File: config.mk
export PLATFORM = ihp-sg13g2
export DESIGN_NAME = sram_write_sequencer
export DESIGN_NICKNAME = d
export VERILOG_FILES = /design/src/rtl/sram_write_sequencer.sv
export SDC_FILE = /design/constraint.sdc
export NUM_CORES = 1
export LEC_CHECK = 0
export BUFFER_PORTS_ARGS = -buffer_cell sg13g2_buf_2
export CORE_MARGIN = 24
export CORE_UTILIZATION = 64
export CTS_CLUSTER_DIAMETER = 50
export DETAILED_ROUTE_END_ITERATION = 16
export GPL_ROUTABILITY_DRIVEN = 0
export PLACE_DENSITY_LB_ADDON = 0.1
export SLEW_MARGIN = 20
export SYNTH_ARGS = -nofsm -noshare
export SYNTH_HDL_FRONTEND = slang
export SYNTH_SLANG_ARGS = --single-unit
File: constraint.sdc
create_clock -name clk -period 2.8 [get_ports clk]
set_clock_uncertainty 0.1 [all_clocks]
set_input_delay 0.28 -clock clk [delete_from_list [all_inputs] [get_ports clk]]
set_output_delay 0.28 -clock clk [all_outputs]
set_load 0.01 [all_outputs]
File: src/rtl/sram_write_sequencer.sv
// -----------------------------------------------------------------------------
// sram_write_sequencer
//
// Purpose:
//   Downstream stage of the ADC capture writer. Buffers 64-bit capture words
//   in an internal FIFO and, on each burst request, writes BURST_LEN words to
//   an external asynchronous SRAM as four 16-bit halfwords each (low halfword
//   first, at consecutive halfword addresses). Keeps a linear SRAM address
//   that wraps to zero, and reports dropped pushes and address wrap.
//
// Ports:
//   clk            in   1        system clock
//   rst            in   1        asynchronous reset, active-low
//   wr_data        in   64       capture word
//   fifo_wr        in   1        push wr_data this cycle
//   burst_start    in   1        request one burst of BURST_LEN words
//   clear          in   1        synchronous flush of FIFO, queue, address, flags
//   sram_addr      out  ADDR_W   SRAM halfword address
//   sram_dq        out  16       SRAM write data
//   sram_dq_oe     out  1        drive enable for the SRAM data pins
//   sram_ce_n      out  1        chip enable, active-low
//   sram_we_n      out  1        write enable, active-low
//   sram_oe_n      out  1        output enable, held high (write-only)
//   busy           out  1        burst in progress or queued
//   fifo_count     out  CNT_W    current FIFO occupancy
//   words_written  out  32       64-bit words committed to SRAM since clear
//   overflow       out  1        sticky: a push was dropped
//   wrapped        out  1        sticky: sram_addr wrapped past its maximum
// -----------------------------------------------------------------------------
module sram_write_sequencer #(
   parameter int unsigned FIFO_DEPTH  = 8,
   parameter int unsigned BURST_LEN   = 4,
   parameter int unsigned ADDR_W      = 18,
   parameter int unsigned WAIT_CYCLES = 1
) (
   input  logic                          clk,
   input  logic                          rst,
   input  logic [63:0]                   wr_data,
   input  logic                          fifo_wr,
   input  logic                          burst_start,
   input  logic                          clear,
   output logic [ADDR_W-1:0]             sram_addr,
   output logic [15:0]                   sram_dq,
   output logic                          sram_dq_oe,
   output logic                          sram_ce_n,
   output logic                          sram_we_n,
   output logic                          sram_oe_n,
   output logic                          busy,
   output logic [$clog2(FIFO_DEPTH):0]   fifo_count,
   output logic [31:0]                   words_written,
   output logic                          overflow,
   output logic                          wrapped
);

   localparam int unsigned PTR_W  = $clog2(FIFO_DEPTH);
   localparam int unsigned CNT_W  = PTR_W + 1;
   localparam int unsigned QMAX   = FIFO_DEPTH / BURST_LEN;
   localparam int unsigned Q_W    = $clog2(QMAX) + 1;
   localparam int unsigned WIDX_W = (BURST_LEN > 1) ? $clog2(BURST_LEN) : 1;
   localparam int unsigned WAIT_W = $clog2(WAIT_CYCLES + 2);

   localparam logic [CNT_W-1:0]  L_DEPTH = CNT_W'(FIFO_DEPTH);
   localparam logic [CNT_W-1:0]  L_BURST = CNT_W'(BURST_LEN);
   localparam logic [Q_W-1:0]    L_QMAX  = Q_W'(QMAX);
   localparam logic [WIDX_W-1:0] L_WLAST = WIDX_W'(BURST_LEN - 1);
   localparam logic [WAIT_W-1:0] L_WAIT  = WAIT_W'(WAIT_CYCLES);

   typedef enum logic [1:0] {
      S_IDLE,
      S_SETUP,
      S_PULSE,
      S_HOLD
   } state_t;

   // FIFO storage and bookkeeping
   logic [63:0]        r_mem [FIFO_DEPTH];
   logic [PTR_W-1:0]   r_rd_ptr;
   logic [PTR_W-1:0]   r_wr_ptr;
   logic [CNT_W-1:0]   r_count;
   logic               r_overflow;

   // burst request queue
   logic [Q_W-1:0]     r_queued;

   // write sequencer
   state_t             r_state;
   logic [63:0]        r_word;
   logic [1:0]         r_half;
   logic [WIDX_W-1:0]  r_widx;
   logic [WAIT_W-1:0]  r_wait;
   logic [ADDR_W-1:0]  r_addr;
   logic [15:0]        r_dq;
   logic               r_dq_oe;
   logic               r_ce_n;
   logic               r_we_n;
   logic [31:0]        r_words;
   logic               r_wrapped;

   logic               w_full;
   logic               w_ready;
   logic               w_last_half;
   logic               w_last_word;
   logic               w_burst_go;
   logic               w_pop;
   logic               w_push;
   logic               w_q_inc;
   logic [63:0]        w_head;

   assign w_full      = (r_count == L_DEPTH);
   assign w_ready     = (r_queued != '0) && (r_count >= L_BURST);
   assign w_last_half = (r_state == S_HOLD) && (r_half == 2'd3);
   assign w_last_word = (r_widx == L_WLAST);
   assign w_head      = r_mem[r_rd_ptr];

   // A new burst starts either from IDLE or directly after the final HOLD of
   // the previous burst, so back-to-back bursts leave no idle gap.
   assign w_burst_go = !clear &&
                       (((r_state == S_IDLE) && w_ready) ||
                        (w_last_half && w_last_word && w_ready));

   // The next word is popped on entry to the SETUP of its first halfword.
   assign w_pop   = w_burst_go || (!clear && w_last_half && !w_last_word);

   // A push into a full FIFO is accepted when a pop frees a slot that cycle.
   assign w_push  = !clear && fifo_wr && (!w_full || w_pop);
   assign w_q_inc = !clear && burst_start && (r_queued != L_QMAX);

   // ---------------------------------------------------------------------------
   // FIFO
   // ---------------------------------------------------------------------------
   always_ff @(posedge clk) begin
      if (w_push) begin
         r_mem[r_wr_ptr] <= wr_data;
      end
   end

   always_ff @(posedge clk or negedge rst) begin
      if (!rst) begin
         r_rd_ptr   <= '0;
         r_wr_ptr   <= '0;
         r_count    <= '0;
         r_overflow <= 1'b0;
      end else if (clear) begin
         r_rd_ptr   <= '0;
         r_wr_ptr   <= '0;
         r_count    <= '0;
         r_overflow <= 1'b0;
      end else begin
         if (w_push) begin
            r_wr_ptr <= r_wr_ptr + PTR_W'(1);
         end
         if (w_pop) begin
            r_rd_ptr <= r_rd_ptr + PTR_W'(1);
         end
         case ({w_push, w_pop})
            2'b10:   r_count <= r_count + CNT_W'(1);
            2'b01:   r_count <= r_count - CNT_W'(1);
            default: r_count <= r_count;
         endcase
         if (fifo_wr && w_full && !w_pop) begin
            r_overflow <= 1'b1;
         end
      end
   end

   // ---------------------------------------------------------------------------
   // Burst queue: saturating request counter
   // ---------------------------------------------------------------------------
   always_ff @(posedge clk or negedge rst) begin
      if (!rst) begin
         r_queued <= '0;
      end else if (clear) begin
         r_queued <= '0;
      end else begin
         case ({w_q_inc, w_burst_go})
            2'b10:   r_queued <= r_queued + Q_W'(1);
            2'b01:   r_queued <= r_queued - Q_W'(1);
            default: r_queued <= r_queued;
         endcase
      end
   end

   // ---------------------------------------------------------------------------
   // Halfword write sequencer
   // ---------------------------------------------------------------------------
   always_ff @(posedge clk or negedge rst) begin
      if (!rst) begin
         r_state   <= S_IDLE;
         r_word    <= '0;
         r_half    <= '0;
         r_widx    <= '0;
         r_wait    <= '0;
         r_addr    <= '0;
         r_dq      <= '0;
         r_dq_oe   <= 1'b0;
         r_ce_n    <= 1'b1;
         r_we_n    <= 1'b1;
         r_words   <= '0;
         r_wrapped <= 1'b0;
      end else if (clear) begin
         r_state   <= S_IDLE;
         r_word    <= '0;
         r_half    <= '0;
         r_widx    <= '0;
         r_wait    <= '0;
         r_addr    <= '0;
         r_dq      <= '0;
         r_dq_oe   <= 1'b0;
         r_ce_n    <= 1'b1;
         r_we_n    <= 1'b1;
         r_words   <= '0;
         r_wrapped <= 1'b0;
      end else begin
         case (r_state)
            S_IDLE: begin
               if (w_burst_go) begin
                  r_state <= S_SETUP;
                  r_word  <= w_head;
                  r_dq    <= w_head[15:0];
                  r_half  <= '0;
                  r_widx  <= '0;
                  r_ce_n  <= 1'b0;
                  r_dq_oe <= 1'b1;
                  r_we_n  <= 1'b1;
               end
            end

            S_SETUP: begin
               r_state <= S_PULSE;
               r_we_n  <= 1'b0;
               r_wait  <= '0;
            end

            S_PULSE: begin
               if (r_wait == L_WAIT) begin
                  r_state <= S_HOLD;
                  r_we_n  <= 1'b1;
               end else begin
                  r_wait <= r_wait + WAIT_W'(1);
               end
            end

            S_HOLD: begin
               r_addr <= r_addr + ADDR_W'(1);
               if (r_addr == '1) begin
                  r_wrapped <= 1'b1;
               end
               if (r_half != 2'd3) begin
                  r_half  <= r_half + 2'd1;
                  r_state <= S_SETUP;
                  case (r_half)
                     2'd0:    r_dq <= r_word[31:16];
                     2'd1:    r_dq <= r_word[47:32];
                     default: r_dq <= r_word[63:48];
                  endcase
               end else begin
                  r_words <= r_words + 32'd1;
                  if (!w_last_word) begin
                     r_widx  <= r_widx + WIDX_W'(1);
                     r_half  <= '0;
                     r_word  <= w_head;
                     r_dq    <= w_head[15:0];
                     r_state <= S_SETUP;
                  end else if (w_burst_go) begin
                     r_widx  <= '0;
                     r_half  <= '0;
                     r_word  <= w_head;
                     r_dq    <= w_head[15:0];
                     r_state <= S_SETUP;
                  end else begin
                     r_state <= S_IDLE;
                     r_ce_n  <= 1'b1;
                     r_dq_oe <= 1'b0;
                  end
               end
            end

            default: begin
               r_state <= S_IDLE;
               r_ce_n  <= 1'b1;
               r_dq_oe <= 1'b0;
               r_we_n  <= 1'b1;
            end
         endcase
      end
   end

   assign sram_addr     = r_addr;
   assign sram_dq       = r_dq;
   assign sram_dq_oe    = r_dq_oe;
   assign sram_ce_n     = r_ce_n;
   assign sram_we_n     = r_we_n;
   assign sram_oe_n     = 1'b1;
   assign busy          = (r_state != S_IDLE) || (r_queued != '0);
   assign fifo_count    = r_count;
   assign words_written = r_words;
   assign overflow      = r_overflow;
   assign wrapped       = r_wrapped;

endmodule

==> results.cfg, run 1 <==
[status]
status = complete, but fails checks
violations = max-fanout violations

[clock_tree]
cts_hold_buf = 0
clk_pin_slew_ps = 20
cts_tree = done
cts_resized = 0
clk_latency_ps = 350
cts_buffers = 118
cts.htree.levels = 4
clock_sinks = 651
clock_path_buffers = 3
cts_setup_buffers = 0
cts_root_buffer = buf_16

[worst_setup_path]
cp_slowest_cell = nand3_1
crit_family = simple AND/OR/NAND/NOR gates
arrival_ps = 2370
criticalPathCategory = reg2reg
rr_worst_depth = 8
cp-start-kind = flip-flop
r2r-end = r_mem[1][10]
worst_path_most_repeated_cell = o21ai_1
crit_buf_inv = 2
slowest_delay_ps = 560
worst_setup_path_end_kind = flip-flop
timing.rr.start = fifo_count[2]
cp_max_fo = 8
cp_data_required_time_ps = 2930
path_cells = nor2_2 > o21ai_1 > o21ai_1 > a21oi_2 > nand3_1 > buf_8 > buf_2 > mux2_1
r2r_setup_slack_ps = 560

[logic_synthesis]
ys_ff_latch = 651
syn_area_um2 = 56100
yosys.area.top_type = dfrbpq_1
netlist.area_leader.share_pct = 56.8
ys.flop_type = dfrbpq_1
ys_top_cells_by_area = dfrbpq_1 (57%), mux2_1 (19%), mux4_1 (8.7%)
netlist_instances = 2237
yosysSeqAreaShare_pct = 56.8
yosys_warnings = 1
syn_avg_cell_area_um2 = 25.1
yosysUniqueCellTypes = 35

[pwr]
power_switching_uw = 4320
comb_power_share_pct = 6.5
p_per_area_nw_per_um2 = 406
leakage_uw = 1.75
ir_drop_uv = 15300
power.share.clock_pct = 38.6
cell_internal_pwr_uw = 22800
p_seq_share_pct = 54.8
switching_share_pct = 15.9

[detailed_routing]
viasPerCell = 6.15
detail_route.wl_per_cell_um = 32.6
drt_iter0_markers = 946
dr.pass1.iters = 5
route.detailed.drc = 0
ant_nets = 0
wl_mm = 99.8
vias = 18800

[global_routing]
grt_max_degree = 17
antenna_found_initial = 0
grt_pass1_vias = 20400
track_usage_pct = 10.9
grt_pass1_wl_mm = 152
grt_remaining_overflow = 0

[timing]
maxSlewHeadroom_pct = 73.9
worst-slew-pin-transition_ps = 654
period_share_pct = 80.1
rsz0062_at_grt = false
setup-tns-final_ps = 0
final_max_slew_viol_count = 0
drv_fanout = 1
hold_viol_final = 0
period_needed_ps = 2240
fmax_ghz = 0.446
setup_viol = 0

[floorplan]
fp.dieH_um = 344
die_area_um2 = 118000
core_um2 = 86100
initial_core_util_pct = 65.2
well_tap_count = 0
die_w_um = 344
pin_count = 146
rows = 77

[final_layout]
nNetsFinal = 3062
diodes = 0
fin_area_um2 = 66700
drive_gt1_share_pct = 12.1
fin_util_pct = 77.5
fin_cells = 3065
final_cell_mix = dfrbpq_1 (651), mux2_1 (590), tiehi (513), buf_1 (185), buf_2 (183)
area_growth_pct = 18.8
layout_commonest_cell = dfrbpq_1

[job]
cap_violations = 0

[min_path]
min_from = clear
whs_path_depth = 2
holdPathEnd = r_queued[0]
hold_path.class = in2reg

[placement]
dpl.hpwl_mm = 74.1
placedCellCount = 2873
placed_area_um2 = 60000
portBuffers = 144
## flip-flops by register name, summed over array words and instances (netlist names), 2 cells and up
register and flops:
r_widx 2, r_half 2, fifo_count 4, r_mem 512, words_written 32, r_queued 2, r_wr_ptr 3, r_wait 2
r_state 2, r_word 48, sram_addr 18, r_rd_ptr 3, sram_dq 16
## per-stage QoR
| stage | setup slack (ps) | hold slack [ps] | power (uW) |
|---|---|---|---|
| 2_1_floorplan | 1180 | 146 | 16200 |
| 3_3_place_gp | 718 | 152 | 16600 |
| 3_5_place_dp | 597 | 158 | 16700 |
| 4_1_cts | 620 | 7.62 | 27100 |
| 5_1_grt | 465 | 14.5 | 27700 |
| 6_report | 556 | 57.9 | 27100 |
## area by class of cell
class                      count  area, um^2
clock buffer                 149        6340
clock inverter                43         307
fill                        3084       19400
inverter                      36         196
multi-input combinational   1300       21100
sequential                   651       31900
tie                          513        3720
timing repair buffer         373        3090
## worst max-delay path by stage
stage,start,cells past startpoint,slack [ps],endpoint
finish,fifo_count[2],8,560,r_mem[1][10]
global route,r_queued[0],8,460,r_mem[3][16]
CTS,fifo_count[2],8,620,r_mem[1][12]
detailed placement,fifo_count[2],8,600,r_mem[3][17]
global placement,r_queued[0],8,720,r_mem[6][37]
floorplan,r_state[0],12,1180,r_mem[7][10]
## power by group through the flow
stage          Combinational, uW  Sequential [uW]  Clock (uW)
2_1_floorplan               1430            14800           0
3_3_place_gp                1690            14900           0
3_5_place_dp                1730            15000           0
4_1_cts                     1760            14900       10500
5_1_grt                     1920            15000       10900
6_report                    1770            14900       10500
## cell usage after synthesis, types with 3 or more instances
master / instances
a21o_1: 8
a21oi_1: 46
a221oi_1: 22
and2_1: 29
and3_1: 11
and4_1: 12
buf_1: 148
buf_16: 6
buf_2: 34
buf_4: 23
buf_8: 38
dfrbpq_1: 651
inv_1: 36
mux2_1: 590
mux4_1: 128
nand2_1: 42
nand2b_1: 7
nand3_1: 21
nand3b_1: 5
nand4_1: 13
nor2_1: 170
nor2b_1: 12
nor3_1: 59
nor3_2: 3
nor4_1: 3
o21ai_1: 49
or2_1: 4
xnor2_1: 32
xor2_1: 26
## logic make-up after synthesis
| family | share of synthesized area [%] |
|---|---|
| other cells | 0.0129 |
| flops | 56.8 |
| simple gates | 6.04 |
| mux | 27.8 |
| compound gates | 2.38 |
| buf+inv | 5.49 |
| xor+xnor | 1.50 |
## per-layer routing
layer | routed length, um | GRT usage, % | up-vias
Metal1 | - | - | 9686
Metal2 | 52600 | 26.3 | 8814
Metal3 | 45200 | 18.0 | 327
Metal4 | 2000 | 0.212 | 11
Metal5 | 51 | 0 | -
Note: power is estimated with default switching activity, not from simulation.
==> run 2, diff against run 1 <==
- ABC_AREA: unset -> 1
- CORE_UTILIZATION: 64 -> 55
- clock period: 2.8 -> 1.9 ns (I/O delays scaled with it)
==> run 2 against run 1 <==
Against the previous run:
- the flow finishes with violations (max-fanout violations, negative setup slack)
- synthesized cell count is 51% higher
- count of clock-buffer cells in the layout stayed put
- register-to-register slack worse by 610 ps
- via count is 43% higher
- fmax is 15% higher
- power is 64% higher
- sequential power is 54% higher
- synthesized area is 0.60% lower
- die area is 13% higher
- hold slack better by 7.0 ps
- core utilization is 4.6 points lower
- sequential share of layout area is 4.0 points lower
- critical path type unchanged
- highest routed layer unchanged
==> results.cfg, run 2 <==
[floorplan]
initial_core_util_pct = 55.9
pin_count = 146
well_tap_count = 0
core_um2 = 99800
rows = 83
die_area_um2 = 134000
fp.dieH_um = 366
die_w_um = 366

[timing]
worst-slew-pin-transition_ps = 542
fmax_ghz = 0.511
period_needed_ps = 1960
layout_setup_ws_ps = -57.0
maxSlewHeadroom_pct = 78.4
setup_viol = 22
hold_viol_final = 0
rsz0062_at_grt = true
final_max_slew_viol_count = 0
period_share_pct = 103
drv_fanout = 1

[logic_synthesis]
yosys_warnings = 1
muxShareOfSynthArea_pct = 0
synthXorXnorAreaFrac_pct = 0.0781
synth-compound-area-share_pct = 16.1
ys.flop_type = dfrbpq_1
synthSimpleGateAreaFrac_pct = 19.7
yosysUniqueCellTypes = 34
yosysMostFrequentCell = dfrbpq_1
synth_comb_area_leader = simple AND/OR/NAND/NOR gates
netlist_instances = 3389
yosys.area.top_type = dfrbpq_1
ys_ff_latch = 651
syn_area_um2 = 55800
netlist.area_leader.share_pct = 57.2
syn_avg_cell_area_um2 = 16.5
yosysSeqAreaShare_pct = 57.2
yosys-top-cells-count = dfrbpq_1 (651), o21ai_1 (645), nand2_1 (644)
ys_top_cells_by_area = dfrbpq_1 (57%), o21ai_1 (10%), nand2_1 (8.4%)

[final_layout]
fin_util_pct = 72.9
fin_cells = 4515
diodes = 0
nNetsFinal = 4510
drive_gt1_share_pct = 14.5
final_cell_mix = dfrbpq_1 (648), o21ai_1 (645), nand2_1 (606), tiehi (513), buf_1 (282)
layout_commonest_cell = dfrbpq_1
largest_register = r_mem
largest_register_ffs = 512
area_growth_pct = 30.5

[clock_tree]
clk_latency_ps = 360
cts.htree.levels = 4
cts_root_buffer = buf_16
cts_tree = done
clk_pin_slew_ps = 20
clock_path_buffers = 3
cts_buffers = 119
clock_sinks = 651

[global_routing]
antenna_found_initial = 0
grt_pass1_wl_mm = 184
grt_remaining_overflow = 0
track_usage_pct = 11.5
grt_pass1_vias = 26400
grt_max_degree = 17

[worst_setup_path]
slowest_delay_ps = 190
crit_family = simple AND/OR/NAND/NOR gates
path_cells = nand2_2 > inv_8 > nand2_2 > o21ai_1 > nand2_2 > nand2_2 > nand2_2 > a21oi_2 > nand2_2 > buf_2 > nor2_2 > nand3_1 > buf_2 > buf_16 > buf_16 > buf_1 > nand2_1 > o21ai_1
worst_setup_path_end_kind = flip-flop
cp_data_required_time_ps = 2030
criticalPathCategory = reg2reg
worst_path_most_repeated_cell = nand2_2
cp_max_fo = 6
crit_buf_inv = 6
cp-start-kind = flip-flop
cp_slowest_cell = dfrbpq_1
arrival_ps = 2080

[detailed_routing]
wl_mm = 124
route.detailed.drc = 0
dr.pass1.iters = 5
ant_nets = 0
viasPerCell = 5.98
wl_metal2_mm = 64.5
route.metal3.wl_mm = 53.6
detail_route.wl_per_cell_um = 27.4
drt_iter0_markers = 1552
vias = 27000
wl_metal4_mm = 5.35

[placement]
placedCellCount = 4249
dpl.hpwl_mm = 90.5
portBuffers = 144
place_ws_ps = -82.8

[pwr]
leakage_uw = 2.26
ir_drop_uv = 16800
p_per_area_nw_per_um2 = 609

[min_path]
hold_path.class = in2reg

[status]
violations = max-fanout violations, negative setup slack
status = complete, but fails checks

[job]
cap_violations = 0
run 2: cells by family after synthesis:
logic type | count (synthesis)
and+or+nand+nor | 1344
DFF | 651
other | 1
AOI/OAI and AO/OA | 933
buffers and inverters | 457
xor gates and xnor gates | 3
run 2: what timing repair did:
item / 4_1_cts / 5_1_grt
gates cloned: 0 / 0
endpoints found under the hold margin: 12 / 0
hold buffers: 5 / 0
setup buffers: 13 / 58
resized for setup: 15 / 351
setup endpoints to repair: 58 / 488
pin swaps: 5 / 16
run 2: layer usage:
metal	part of all wire [%]	global-route usage (%)	vias to the layer above
Metal3	43	18.5	880
Metal1	-	-	13600
Metal5	0.057	0	-
Metal4	4.3	0.126	12
Metal2	52	28.2	12500
run 2: worst register-to-register path, delay by kind of cell (launching register included):
family | cells | stage delay, ps
buf+inv | 6 | 550
compound gates | 3 | 260
flops | 1 | 190
simple gates | 9 | 720
run 2: worst paths after layout:
| path | start | to | slack, ps | cells after the start |
|---|---|---|---|---|
| worst max-delay path | r_half[0] | r_mem[6][23] | -60 | 18 |
| worst min-delay path | wr_data[13] | r_mem[6][13] | 60 | 3 |
| worst max register to register | r_half[0] | r_mem[6][23] | -60 | 18 |
| worst min register to register | r_wait[1] | r_wait[1] | 180 | 1 |
| max in group asynchronous | rst | words_written[22] | 1050 | 4 |
| min in group asynchronous | rst | words_written[10] | 180 | 2 |
run 2: report_power, final:
group,switching [uW],total [uW],internal (uW)
Clock,4800,15700,10900
Sequential,926,23000,22000
Combinational,3290,5640,2350
Total,9010,44300,35300
run 2: layout make-up:
type	instances	area, um^2
clock inverter	46	334
inverter	198	1120
tie	513	3720
timing repair buffer	678	9100
multi-input combinational	2280	20200
fill	4374	27100
clock buffer	149	6450
sequential	651	31900
run 2: metrics by stage:
stage	total power [uW]	hold WS (ps)	TNS, ps	cell area [um^2]
final	44300	65.0	-337	72800
after CTS	44000	9.18	-9.44	69300
after floorplan	26300	158	0	59500
after global routing	45700	-39.1	-10460	72800
after detailed placement	28200	170	-851	62300
after global placement	28000	166	-203	62300
==> run 3, diff against run 2 <==
- CORE_MARGIN: 24 -> 20
- TNS_END_PERCENT: unset -> 5
==> run 3 against run 2 <==
Against the previous run:
- combinational power fell by 3%
- fmax rose by 1.8%
- sequential power barely moved
- first-iteration DRC count fell by 3.2%
- via count fell by 2.0%
- the flow still finishes with violations (max-fanout violations, negative setup slack)
- design area fell by 2.2%
- largest power group unchanged
- die area fell by 4.3%
==> results.cfg, run 3 (same netlist as run 2, synthesis figures left out) <==
[floorplan]
core_um2 = 99800
fp.dieH_um = 358
initial_core_util_pct = 55.9
die_w_um = 358
rows = 83
die_area_um2 = 129000
well_tap_count = 0
pin_count = 146

[worst_setup_path]
cp_data_required_time_ps = 2020
arrival_ps = 2040
slowest_delay_ps = 200
path_cells = nand2_2 > inv_8 > nand2_2 > o21ai_1 > nand2_2 > nand2_2 > nand2_2 > a21oi_2 > nand2_2 > nor2_2 > nand3_1 > buf_8 > buf_1 > nand2_1 > o21ai_1
cp_slowest_cell = nand3_1
rr_worst_depth = 15
cp-start-kind = flip-flop
cp_max_fo = 8
worst_path_most_repeated_cell = nand2_2
worst_setup_path_end_kind = flip-flop
criticalPathCategory = reg2reg

[global_routing]
grt_pass1_wl_mm = 183
grt_pass1_vias = 26500
antenna_found_initial = 0
grt_max_degree = 17
track_usage_pct = 11.9
grt_remaining_overflow = 0

[timing]
fmax_ghz = 0.520
setup_viol = 22
holdWs_ps = 63.1
period_needed_ps = 1920
layout_setup_ws_ps = -22.7
drv_fanout = 1
hold_viol_final = 0
rsz0062_at_grt = true
worst-slew-pin-transition_ps = 447
period_share_pct = 101
final_max_slew_viol_count = 0
maxSlewHeadroom_pct = 82.2

[pwr]
switching_share_pct = 20.3
ir_drop_uv = 31300
p_per_area_nw_per_um2 = 624
comb_power_share_pct = 12.3
power.share.clock_pct = 36.0
cell_internal_pwr_uw = 35400
p_seq_share_pct = 51.7
power_switching_uw = 9010
leakage_uw = 2.31

[detailed_routing]
viasPerCell = 5.88
drt_iter0_markers = 1503
vias = 26500
ant_nets = 0
dr.pass1.iters = 5
wl_mm = 120
detail_route.wl_per_cell_um = 26.7
route.detailed.drc = 0

[placement]
portBuffers = 144
place_ws_ps = -70.7
placedCellCount = 4273
dpl.hpwl_mm = 90.1
placed_area_um2 = 62400

[clock_tree]
cts_root_buffer = buf_16
cts_buffers = 123
cts.htree.levels = 4
clk_pin_slew_ps = 20
clk_latency_ps = 360
clock_path_buffers = 3
cts_tree = done
clock_sinks = 651

[final_layout]
fin_cells = 4499
fin_util_pct = 71.3
area_growth_pct = 27.6
largest_register = r_mem
layout_commonest_cell = dfrbpq_1
fin_area_um2 = 71200
nNetsFinal = 4488
drive_gt1_share_pct = 13.8
final_cell_mix = dfrbpq_1 (649), o21ai_1 (645), nand2_1 (622), tiehi (513), buf_1 (282)
diodes = 0
final.fill_count = 4477
largest_register_ffs = 512

[job]
cap_violations = 0

[status]
status = complete, but fails checks
violations = max-fanout violations, negative setup slack

[min_path]
hold_path.class = in2reg
whs_path_depth = 3
-- run 3: changes by cell type in the layout (fill, tap and decap cells not counted), sizes merged --
cell / delta
inv: +7
dlygate4sd3: -3
buf: -20
-- run 3: layer usage --
layer	up-vias	global-route usage (%)	routed length, um
Metal4	4	0.191	4080
Metal5	-	0	69
Metal3	672	19.2	52800
Metal1	13600	-	-
Metal2	12200	29.3	63200
-- run 3: cell type report --
type,count,area [um^2],area share [%]
tie,513,3720,5.23
sequential,651,31900,44.8
clock buffer,152,6550,9.20
clock inverter,53,383,0.538
inverter,198,1120,1.57
multi-input combinational,2280,20100,28.3
timing repair buffer,652,7400,10.4
-- run 3: final timing paths --
| check | startpoint | endpoint | slack (ps) |
|---|---|---|---|
| min in group asynchronous | rst | words_written[14] | 340 |
| max | r_state[1] | r_mem[2][15] | -20 |
| max reg2reg | r_state[1] | r_mem[2][15] | -20 |
| max in group asynchronous | rst | sram_dq[7] | 700 |
| min reg2reg | r_mem[1][40] | r_mem[1][40] | 180 |
| min | wr_data[19] | r_mem[4][19] | 60 |
-- run 3: power by group through the flow --
stage	Clock (uW)	Sequential [uW]	Combinational (uW)
CTS	16000	22900	5310
floorplan	0	22700	3530
global placement	0	23000	5070
global route	16600	23100	6090
finish	16000	22900	5450
detailed placement	0	23100	5240
-- run 3: stage by stage --
stage                     setup TNS [ps]  total power (uW)
final                               -181             44400
after detailed placement           -1050             28300
after global placement                 0             28100
after CTS                              0             44300
after global routing              -27560             45800
after floorplan                        0             26300
-- run 3: timing repair --
item                                   4_1_cts  5_1_grt
setup endpoints to repair                   71      493
hold buffers                                 2        0
setup buffers                                2       17
endpoints found under the hold margin        4        0
pin swaps                                    1       13
resized for setup                            8      252
-- run 3: critical path: cells and delay by family, from the launching register on --
family | cells | cell delay [ps]
and+or+nand+nor | 9 | 880
buffers and inverters | 3 | 350
AOI/OAI and AO/OA | 3 | 260
DFF | 1 | 190
